### src/rtl/integral_pkg.sv
// Shared constants and types for the integral-image window reader.
// The window is INTEGRAL_WIDTH x INTEGRAL_HEIGHT words of DATA_WIDTH_12 bits each.
package integral_pkg;
  localparam int ADDR_WIDTH      = 10;
  localparam int DATA_WIDTH_12   = 12;
  localparam int INTEGRAL_WIDTH  = 3;
  localparam int INTEGRAL_HEIGHT = 3;
  localparam int WINDOW_SIZE     = INTEGRAL_WIDTH * INTEGRAL_HEIGHT;
  localparam int WINDOW_BITS     = WINDOW_SIZE * DATA_WIDTH_12;
  localparam int CNT_WIDTH       = $clog2(WINDOW_SIZE + 1);
  localparam int SUM_WIDTH       = DATA_WIDTH_12 + 4;

  typedef enum logic [1:0] {IDLE, READ, DRAIN, HOLD} window_rd_state_t;
  typedef logic [DATA_WIDTH_12-1:0] integral_word_t;
  typedef logic [CNT_WIDTH-1:0]     win_cnt_t;
  typedef logic [SUM_WIDTH-1:0]     win_sum_t;
endpackage

### src/rtl/integral_window_reader_if.sv
// FIFO read port plus window valid/ready bus; master = reader, slave = FIFO/consumer side.
// WINDOW_CHECKSUM_EN adds o_window_sum.
interface integral_window_reader_if;
  import integral_pkg::*;

  integral_word_t          i_fifo_q;
  logic [ADDR_WIDTH-1:0]   i_fifo_usedw;
  logic                    o_fifo_rdreq;
  logic [WINDOW_BITS-1:0]  o_window;
  logic                    o_window_valid;
  logic                    i_window_ready;
  logic [15:0]             o_window_count;
  logic                    o_busy;
`ifdef WINDOW_CHECKSUM_EN
  win_sum_t                o_window_sum;
`endif

  modport master (
    input  i_fifo_q, i_fifo_usedw, i_window_ready,
    output o_fifo_rdreq, o_window, o_window_valid, o_window_count, o_busy
`ifdef WINDOW_CHECKSUM_EN
    , output o_window_sum
`endif
  );

  modport slave (
    output i_fifo_q, i_fifo_usedw, i_window_ready,
    input  o_fifo_rdreq, o_window, o_window_valid, o_window_count, o_busy
`ifdef WINDOW_CHECKSUM_EN
    , input o_window_sum
`endif
  );
endinterface

### src/rtl/integral_window_capture.sv
// Word register bank filled in read order from the FIFO data, one word per cap_en edge; held until the next burst.
// WINDOW_CHECKSUM_EN adds a running sum cleared at burst start.
module integral_window_capture
  import integral_pkg::*;
(
  input  logic                   clk_fpga,
  input  logic                   reset_fpga,
  input  logic                   i_cap_en,
  input  logic                   i_clear,
`ifdef WINDOW_CHECKSUM_EN
  input  logic                   i_burst_start,
  output win_sum_t               o_window_sum,
`endif
  input  integral_word_t         i_fifo_q,
  output logic [WINDOW_BITS-1:0] o_window
);
  win_cnt_t       r_cap_cnt;
  integral_word_t r_words [WINDOW_SIZE];

  always_ff @(posedge clk_fpga or negedge reset_fpga) begin
    if (!reset_fpga) begin
      r_cap_cnt <= '0;
      for (int k = 0; k < WINDOW_SIZE; k++) r_words[k] <= '0;
    end else if (i_clear) begin
      r_cap_cnt <= '0;
    end else if (i_cap_en) begin
      for (int k = 0; k < WINDOW_SIZE; k++)
        if (r_cap_cnt == win_cnt_t'(k)) r_words[k] <= i_fifo_q;
      r_cap_cnt <= r_cap_cnt + win_cnt_t'(1);
    end
  end

  for (genvar k = 0; k < WINDOW_SIZE; k++) begin : g_pack
    assign o_window[k*DATA_WIDTH_12 +: DATA_WIDTH_12] = r_words[k];
  end

`ifdef WINDOW_CHECKSUM_EN
  // Four guard bits cover nine full-scale words without overflow.
  win_sum_t r_sum;
  always_ff @(posedge clk_fpga or negedge reset_fpga) begin
    if (!reset_fpga)
      r_sum <= '0;
    else if (i_burst_start)
      r_sum <= '0;
    else if (i_cap_en)
      r_sum <= r_sum + win_sum_t'(i_fifo_q);
  end
  assign o_window_sum = r_sum;
`endif
endmodule

### src/rtl/integral_window_reader.sv
// Drains one WINDOW_SIZE-word burst from a non-show-ahead FIFO into a parallel window; valid WINDOW_SIZE+2 cycles after start.
// Window held until i_window_ready; bursts start only when a full window is buffered. WINDOW_CHECKSUM_EN adds o_window_sum.
module integral_window_reader
  import integral_pkg::*;
(
  input  logic                     clk_fpga,
  input  logic                     reset_fpga,
  integral_window_reader_if.master bus
);
  window_rd_state_t r_state;
  win_cnt_t         r_rd_cnt;
  logic             r_rd_d1;
  logic             r_window_valid;
  logic [15:0]      r_window_count;
  logic             w_start;
  logic             w_accept;

  assign w_start  = (r_state == IDLE) && (bus.i_fifo_usedw >= ADDR_WIDTH'(WINDOW_SIZE));
  assign w_accept = (r_state == HOLD) && r_window_valid && bus.i_window_ready;

  always_ff @(posedge clk_fpga or negedge reset_fpga) begin
    if (!reset_fpga) begin
      r_state        <= IDLE;
      r_rd_cnt       <= '0;
      r_rd_d1        <= 1'b0;
      r_window_valid <= 1'b0;
      r_window_count <= '0;
    end else begin
      // FIFO data lags rdreq by one cycle, so capture follows the delayed request.
      r_rd_d1 <= (r_state == READ);
      case (r_state)
        IDLE: begin
          if (w_start) begin
            r_state  <= READ;
            r_rd_cnt <= '0;
          end
        end
        READ: begin
          if (r_rd_cnt == win_cnt_t'(WINDOW_SIZE - 1)) begin
            r_state  <= DRAIN;
            r_rd_cnt <= '0;
          end else begin
            r_rd_cnt <= r_rd_cnt + win_cnt_t'(1);
          end
        end
        DRAIN: begin
          r_state        <= HOLD;
          r_window_valid <= 1'b1;
        end
        HOLD: begin
          if (w_accept) begin
            r_state        <= IDLE;
            r_window_valid <= 1'b0;
            r_window_count <= r_window_count + 16'd1;
          end
        end
        default: r_state <= IDLE;
      endcase
    end
  end

  assign bus.o_fifo_rdreq   = (r_state == READ);
  assign bus.o_busy         = (r_state != IDLE);
  assign bus.o_window_valid = r_window_valid;
  assign bus.o_window_count = r_window_count;

  integral_window_capture u_capture (
    .clk_fpga      (clk_fpga),
    .reset_fpga    (reset_fpga),
    .i_cap_en      (r_rd_d1),
    .i_clear       (w_accept),
`ifdef WINDOW_CHECKSUM_EN
    .i_burst_start (w_start),
    .o_window_sum  (bus.o_window_sum),
`endif
    .i_fifo_q      (bus.i_fifo_q),
    .o_window      (bus.o_window)
  );
endmodule

### src/flat_wrapper.sv
// flat-port wrapper written by rule: the top's interface ports become plain ports
module integral_window_reader_flat import integral_pkg::*;
  (clk_fpga, reset_fpga, bus_i_fifo_q, bus_i_fifo_usedw, bus_i_window_ready, bus_o_fifo_rdreq, bus_o_window, bus_o_window_valid, bus_o_window_count, bus_o_busy);
  integral_window_reader_if bus_i ();
  input  logic clk_fpga;
  input  logic reset_fpga;
  input wire logic [$bits(bus_i.i_fifo_q)-1:0] bus_i_fifo_q;
  input wire logic [$bits(bus_i.i_fifo_usedw)-1:0] bus_i_fifo_usedw;
  input wire logic [$bits(bus_i.i_window_ready)-1:0] bus_i_window_ready;
  output wire logic [$bits(bus_i.o_fifo_rdreq)-1:0] bus_o_fifo_rdreq;
  output wire logic [$bits(bus_i.o_window)-1:0] bus_o_window;
  output wire logic [$bits(bus_i.o_window_valid)-1:0] bus_o_window_valid;
  output wire logic [$bits(bus_i.o_window_count)-1:0] bus_o_window_count;
  output wire logic [$bits(bus_i.o_busy)-1:0] bus_o_busy;
  assign bus_i.i_fifo_q = bus_i_fifo_q;
  assign bus_i.i_fifo_usedw = bus_i_fifo_usedw;
  assign bus_i.i_window_ready = bus_i_window_ready;
  assign bus_o_fifo_rdreq = bus_i.o_fifo_rdreq;
  assign bus_o_window = bus_i.o_window;
  assign bus_o_window_valid = bus_i.o_window_valid;
  assign bus_o_window_count = bus_i.o_window_count;
  assign bus_o_busy = bus_i.o_busy;
  integral_window_reader u_core (.clk_fpga(clk_fpga), .reset_fpga(reset_fpga), .bus(bus_i));
endmodule
### config.mk
export PLATFORM = asap7
export DESIGN_NAME = integral_window_reader_flat
export DESIGN_NICKNAME = d
export VERILOG_FILES = /design/src/rtl/integral_pkg.sv /design/src/rtl/integral_window_reader_if.sv /design/src/rtl/integral_window_capture.sv /design/src/rtl/integral_window_reader.sv /design/src/flat_wrapper.sv
export SDC_FILE = /design/constraint.sdc
export NUM_CORES = 1
export LEC_CHECK = 0
export BUFFER_PORTS_ARGS = -buffer_cell BUFx4_ASAP7_75t_R
export CORE_MARGIN = 1.5
export CORE_UTILIZATION = 48
export CORNER = TC
export DETAILED_ROUTE_END_ITERATION = 8
export PLACE_DENSITY_LB_ADDON = 0.15
export SLEW_MARGIN = 0
export SYNTH_ARGS = -nofsm -noshare
export SYNTH_HDL_FRONTEND = slang
export SYNTH_HIERARCHICAL = 1
export SYNTH_MINIMUM_KEEP_SIZE = 0
export SYNTH_SLANG_ARGS = --single-unit
export TNS_END_PERCENT = 5
### constraint.sdc
# times in ps, capacitances in fF
create_clock -name clk_fpga -period 511 [get_ports clk_fpga]
set_input_delay 51.1 -clock clk_fpga [delete_from_list [all_inputs] [get_ports clk_fpga]]
set_output_delay 51.1 -clock clk_fpga [all_outputs]
set_load 1 [all_outputs]
==> summary.txt, run 1 <==
WL M3: 1009 um
Total Power: 1.692 mW
crit path time final: 401.7 ps
crit-path cells: NOR2x1 -> AND3x1 -> OR5x1 -> NAND2x1 -> OA21x2
Post-CTS Setup Bufs: 0
dpl hpwl: 1467 um
Final #Nets: 918
Initial Utilization: 48.99%
Die W: 16.99 um
clk root buf: BUFx4
vias in the first global route: 5900
TritonCTS clock tree: built
Post-Route Setup TNS: 0 ps
PostCTS Resize Cnt: 0
crit path max-delay cell type: OR5x1
critical path required time: 573 ps
critical path peak fanout: 24
first-pass GRT wire length: 3147 um
max cap viols: 0
core area: 191.8 um^2
synthesis-stage register bit count: 136
largest net degree at the start of global routing: 98
GP Congestion: 0.5536
PortBufs: 151
Clock Tree Buf Depth: 2
most frequent cells in the layout: BUFx4, INVx1, DFFASRHQNx1, TIEHIx1, OA21x2
sequential share of the synthesized area: 54.86%
outcome: complete, no violations
Total Wirelength: 2052 um
Slew @ Worst Pin: 290.8 ps
Crit. End Element: register
Clock Latency Late Sink: 83 ps
hold crit path type: primary input to register
commonest non-fill, non-tap cell in the layout: BUFx4
YS warnings: 34
Top-Level Pins: 152
WP data arrival: 464 ps
RSZ-0062 raised after global routing: false
Total Die Area: 288.7 um^2
Die Height: 16.99 um
Fin. Hold Viols: 0
diode count: 0
FILL cells: 1082
FFs w/ async S/R, synth: 100.0%
VDD IR-drop max: 3.460 mV
M2 WL: 778 um
Syn Inst Count: 635
vias per std cell: 6.394
WL M4: 194 um
Worst-path clk slew: 15 ps
first-pass iteration count of the detailed router: 4
fin. max-slew vios: 0
Slew HR: 9.137%
Synth cell types: 30
Final ANT Viol Nets: 0
critical path launch point type: register
starting DRC count in detailed routing: 170
Layout area overhead: 25.24%
total grt overflow: 0
Mapped Avg Cell Area: 0.1480 um^2
family with the most delay on the worst path: simple AND/OR/NAND/NOR gates
DRC: 0
Buf/Inv on CP: 0
H-tree levels: 4
skew final: 4.519 ps
Multi-input gate area: 30.71 um^2
total CTS buffers: 17
WL/cell: 2.038 um
crit path kind: register to register
CP peak stage delay: 130 ps
Synth Cell Area: 93.98 um^2
Main synth FF type: DFFASRHQNx1
CTS sink cnt: 136
Site Rows: 51
ratio of final minimum period to clock period: 78.61%
total number of vias: 6439
final number of setup-violating endpoints: 0
Reg area: 51.55 um^2
achievable frequency: 2.490 GHz
fraction of layout cells with a size suffix above 1: 32.60%
gr usage total: 8.604%
leakage dissipation: 78.86 nW
PwrDens: 14370 nW/um^2
-- cells in the mapped netlist, types with 2 or more instances --
library cell  count  share of area [%]
BUFx6f           10                1.6
OA211x2           2               0.25
BUFx12f           5                1.4
XNOR2x1           7                1.3
AND2x2            3               0.28
OR5x1            10                1.2
BUFx3             9               0.84
INVx1           137                6.4
OR4x1            13                1.4
OA21x2           88                9.6
BUFx4f            5               0.62
BUFx2            19                1.5
OAI21x1           3               0.37
NOR2x1            7               0.65
NAND2x1          79                7.4
AND3x1           28                2.6
AOI21x1           2               0.25
AO21x1           29                2.7
AND4x1            3               0.33
XNOR2x2           9                1.5
TIEHIx1           2              0.093
OR3x1            20                1.9
DFFASRHQNx1     136                 55
NAND2x2           2               0.31
INVx2             2               0.12
-- routing by layer --
layer,vias to the layer above,GRT usage (%),share of wire (%)
M1,2335,-,-
M2,3573,19.82,38
M3,435,17.19,49
M4,96,2.863,9.5
M5,0,2.333,3.4
M6,0,0,0
M7,-,0,0
-- flip-flops by register name, summed over array words and instances, names as in the netlist --
| name | flops |
|---|---|
| u_core/r_rd_cnt | 4 |
| u_core/u_capture/r_cap_cnt | 4 |
| u_core/r_state | 2 |
| u_core/r_rd_d1 | 1 |
| u_core/bus.o_window_count | 16 |
| u_core/u_capture/o_window | 108 |
| u_core/bus.o_window_valid | 1 |
-- logic make-up (layout without fill, tap and decap cells) --
group,Yosys count,in the layout,synth area share (%)
flops,136,136,54.86
compound gates,126,126,13.47
buf+inv,187,323,12.38
xor+xnor,16,16,2.839
other cells,2,136,0.09308
simple gates,168,168,16.37
-- final cells by class --
cell class,instances,share of cell area (%)
Tap cell,102,2.527
Clock buffer,20,3.307
Sequential cell,136,43.80
Inverter,139,5.190
Multi-Input combinational cell,310,26.09
Tie cell,136,5.054
Clock inverter,11,0.7556
Timing Repair Buffer,153,13.28
-- what timing repair did --
item,CTS,global route
hold buffers,0,1
hold endpoints to repair,0,2
setup endpoints to repair,0,0
-- power breakdown --
part,total (mW),leakage (nW),switching (mW),internal (mW)
clock,0.292,6.74,0.127,0.165
sequential,0.647,24.5,0.114,0.533
combinational,0.753,47.6,0.307,0.446
total,1.69,78.9,0.548,1.14
-- final timing paths --
kind	slack (ps)	depth (start not counted)	end	from
worst min register to register	56	1	u_core/r_rd_cnt[2]$_DFFE_PN0P_	u_core/r_rd_cnt[2]$_DFFE_PN0P_
worst max-delay path	109	5	u_core/u_capture/o_window[68]$_DFFE_PN0P_	u_core/r_state[1]$_DFFE_PN0P_
worst min-delay path	10	2	u_core/u_capture/o_window[2]$_DFFE_PN0P_	bus_i_fifo_q[2]
max in group asynchronous	338	3	u_core/u_capture/o_window[50]$_DFFE_PN0P_	reset_fpga
min in group asynchronous	14	2	u_core/u_capture/o_window[29]$_DFFE_PN0P_	reset_fpga
worst max register to register	109	5	u_core/u_capture/o_window[68]$_DFFE_PN0P_	u_core/r_state[1]$_DFFE_PN0P_
-- metrics by stage --
| stage | std cells | setup WS (ps) | util [%] | area [um^2] | hold WS (ps) |
|---|---|---|---|---|---|
| final | 1007 | 109.3 | 61.35 | 117.7 | 10.44 |
| after global routing | 1007 | 94.52 | 61.35 | 117.7 | 5.131 |
| after CTS | 1006 | 112.4 | 61.32 | 117.6 | 7.508 |
| after detailed placement | 975 | 115.7 | 58.82 | 112.8 | 56.65 |
| after global placement | 975 | 120.2 | 58.82 | 112.8 | 56.44 |
| after floorplan | 769 | 185.7 | - | 99.84 | 29.94 |
No activity file was read; power rests on OpenSTA's default activity.
==> inputs of run 2 (changes only) <==
==> constraint.sdc (replaced) <==
# times in ps, capacitances in fF
create_clock -name clk_fpga -period 340 [get_ports clk_fpga]
set_input_delay 34 -clock clk_fpga [delete_from_list [all_inputs] [get_ports clk_fpga]]
set_output_delay 34 -clock clk_fpga [all_outputs]
set_load 1 [all_outputs]
==> summary.txt, run 2 (synthesis gave the netlist of run 1 again) <==
skew final: 4.867 ps (+0.3477 ps)
VDD IR-drop max: 5.320 mV (+54%)
fin. max-slew vios: 0 (unchanged)
Slew @ Worst Pin: 155.0 ps (-135.7 ps)
hold_ws: 8.755 ps (-1.690 ps)
Fin. Hold Viols: 0 (unchanged)
achievable frequency: 3.112 GHz (+25%)
ratio of final minimum period to clock period: 94.50% (+16 points)
outcome: complete, no violations
crit path time final: 321.3 ps (-80.38 ps)
max reg flops: 108 (unchanged)
Initial Utilization: 48.99% (unchanged)
crit-path cells: INVx1 -> AND3x1 -> INVx2 -> AND4x1 -> NAND2x1 -> AO21x2
RSZ-0062 raised after global routing: false
H-tree levels: 4 (unchanged)
CP peak stage delay: 70 ps (-60 ps)
total number of vias: 6616 (+2.7%)
first-pass GRT wire length: 3237 um (+2.9%)
Top-Level Pins: 152 (unchanged)
Worst-path clk slew: 14 ps (about the same)
starting DRC count in detailed routing: 155 (-8.8%)
GP Congestion: 0.5444 (-1.7%)
Layout area overhead: 28.11%
WL/cell: 2.030 um (-0.38%)
first-pass iteration count of the detailed router: 4 (unchanged)
crit path max-delay cell type: DFFASRHQNx1
vias per std cell: 6.398 (about the same)
Die W: 16.99 um (unchanged)
dpl hpwl: 1500 um (+2.2%)
core area: 191.8 um^2 (unchanged)
Clock Latency Late Sink: 82 ps (about the same)
Slew HR: 51.55% (+42 points)
critical path peak fanout: 12 (-50%)
gr usage total: 8.874% (+0.27 points)
Post-CTS Setup Bufs: 0 (unchanged)
fraction of layout cells with a size suffix above 1: 34.55% (+2.0 points)
DRC: 0 (unchanged)
final number of setup-violating endpoints: 0 (unchanged)
critical path required time: 402 ps (-170 ps)
leakage dissipation: 82.83 nW (+5.0%)
PortBufs: 151 (unchanged)
critical path launch point type: register
Total Wirelength: 2099 um (+2.3%)
Final #Nets: 945 (+2.9%)
Final ANT Viol Nets: 0 (unchanged)
Site Rows: 51 (unchanged)
hold crit path type: primary input to async pin
PwrDens: 21610 nW/um^2 (+50%)
crit path kind: register to register
Die Height: 16.99 um (unchanged)
Total Die Area: 288.7 um^2 (unchanged)
TritonCTS clock tree: built
clk root buf: BUFx4
largest net degree at the start of global routing: 58 (-41%)
CTS sink cnt: 136 (unchanged)
Post-Route Setup TNS: 0 ps (unchanged)
Crit. End Element: register
most frequent cells in the layout: BUFx4, INVx1, DFFASRHQNx1, TIEHIx1, OA21x2
commonest non-fill, non-tap cell in the layout: BUFx4
max cap viols: 0 (unchanged)
total grt overflow: 0 (unchanged)
diode count: 0 (unchanged)
vias in the first global route: 6089 (+3.2%)
WP data arrival: 384 ps (-80 ps)
total CTS buffers: 17 (unchanged)
Clock Tree Buf Depth: 2 (unchanged)
[run 2: layer usage]
layer | track usage (%) | wire [um] | up-vias
M1 | - | - | 2392
M2 | 20.62 | 813 | 3684
M3 | 17.60 | 1031 | 449
M4 | 2.973 | 179 | 91
M5 | 2.418 | 74 | 0
M6 | 0 | 0 | 0
M7 | 0 | 0 | -
[run 2: worst max-delay path: cells and delay by family (launching register included)]
kind / cells / cell delay [ps]
compound gates: 1 / 37
simple gates: 3 / 144
flops: 1 / 70
buf+inv: 2 / 47
[run 2: cell type report]
type / count / area, um^2
Multi-Input combinational cell: 310 / 30.71
Timing Repair Buffer: 180 / 17.85
Clock inverter: 4 / 0.3353
Tap cell: 102 / 2.974
Fill cell: 1031 / 71.44
Tie cell: 136 / 5.949
Sequential cell: 136 / 51.55
Inverter: 139 / 6.109
Clock buffer: 27 / 4.928
[run 2: report_power, final]
part | switching [mW] | internal, mW | leakage (nW)
sequential | 0.162 | 0.801 | 24.5
combinational | 0.477 | 0.683 | 50.8
clock | 0.181 | 0.297 | 7.56
total | 0.821 | 1.78 | 82.8
[run 2: worst paths after layout]
kind | startpoint | to | slack, ps | cells past startpoint
max reg2reg | u_core/bus.o_window_valid$_DFFE_PN0P_ | u_core/u_capture/o_window[76]$_DFFE_PN0P_ | 19 | 6
min | reset_fpga | u_core/u_capture/o_window[78]$_DFFE_PN0P_ | 9 | 3
min in group clk_fpga | bus_i_fifo_q[11] | u_core/u_capture/o_window[11]$_DFFE_PN0P_ | 10 | 3
max | u_core/bus.o_window_valid$_DFFE_PN0P_ | u_core/u_capture/o_window[76]$_DFFE_PN0P_ | 19 | 6
min reg2reg | u_core/r_rd_cnt[2]$_DFFE_PN0P_ | u_core/r_rd_cnt[2]$_DFFE_PN0P_ | 57 | 1
max in group asynchronous | reset_fpga | u_core/u_capture/o_window[49]$_DFFE_PN0P_ | 226 | 4
[run 2: timing repair]
action,4_1_cts,5_1_grt
gates resized for setup,0,0
endpoints found under the hold margin,134,0
hold buffers,15,0
[run 2: through the flow]
step                      util, %  cell area [um^2]  setup slack, ps  std cells  power (mW)
after floorplan                 -             99.84            14.66        769       1.719
after detailed placement    59.45             114.0            28.43        988       2.133
final                       62.76             120.4            18.70       1034       2.601
after global routing        62.76             120.4            8.244       1034       2.693
after CTS                   62.76             120.4            25.20       1034       2.615
after global placement      59.45             114.0            38.16        988       2.115
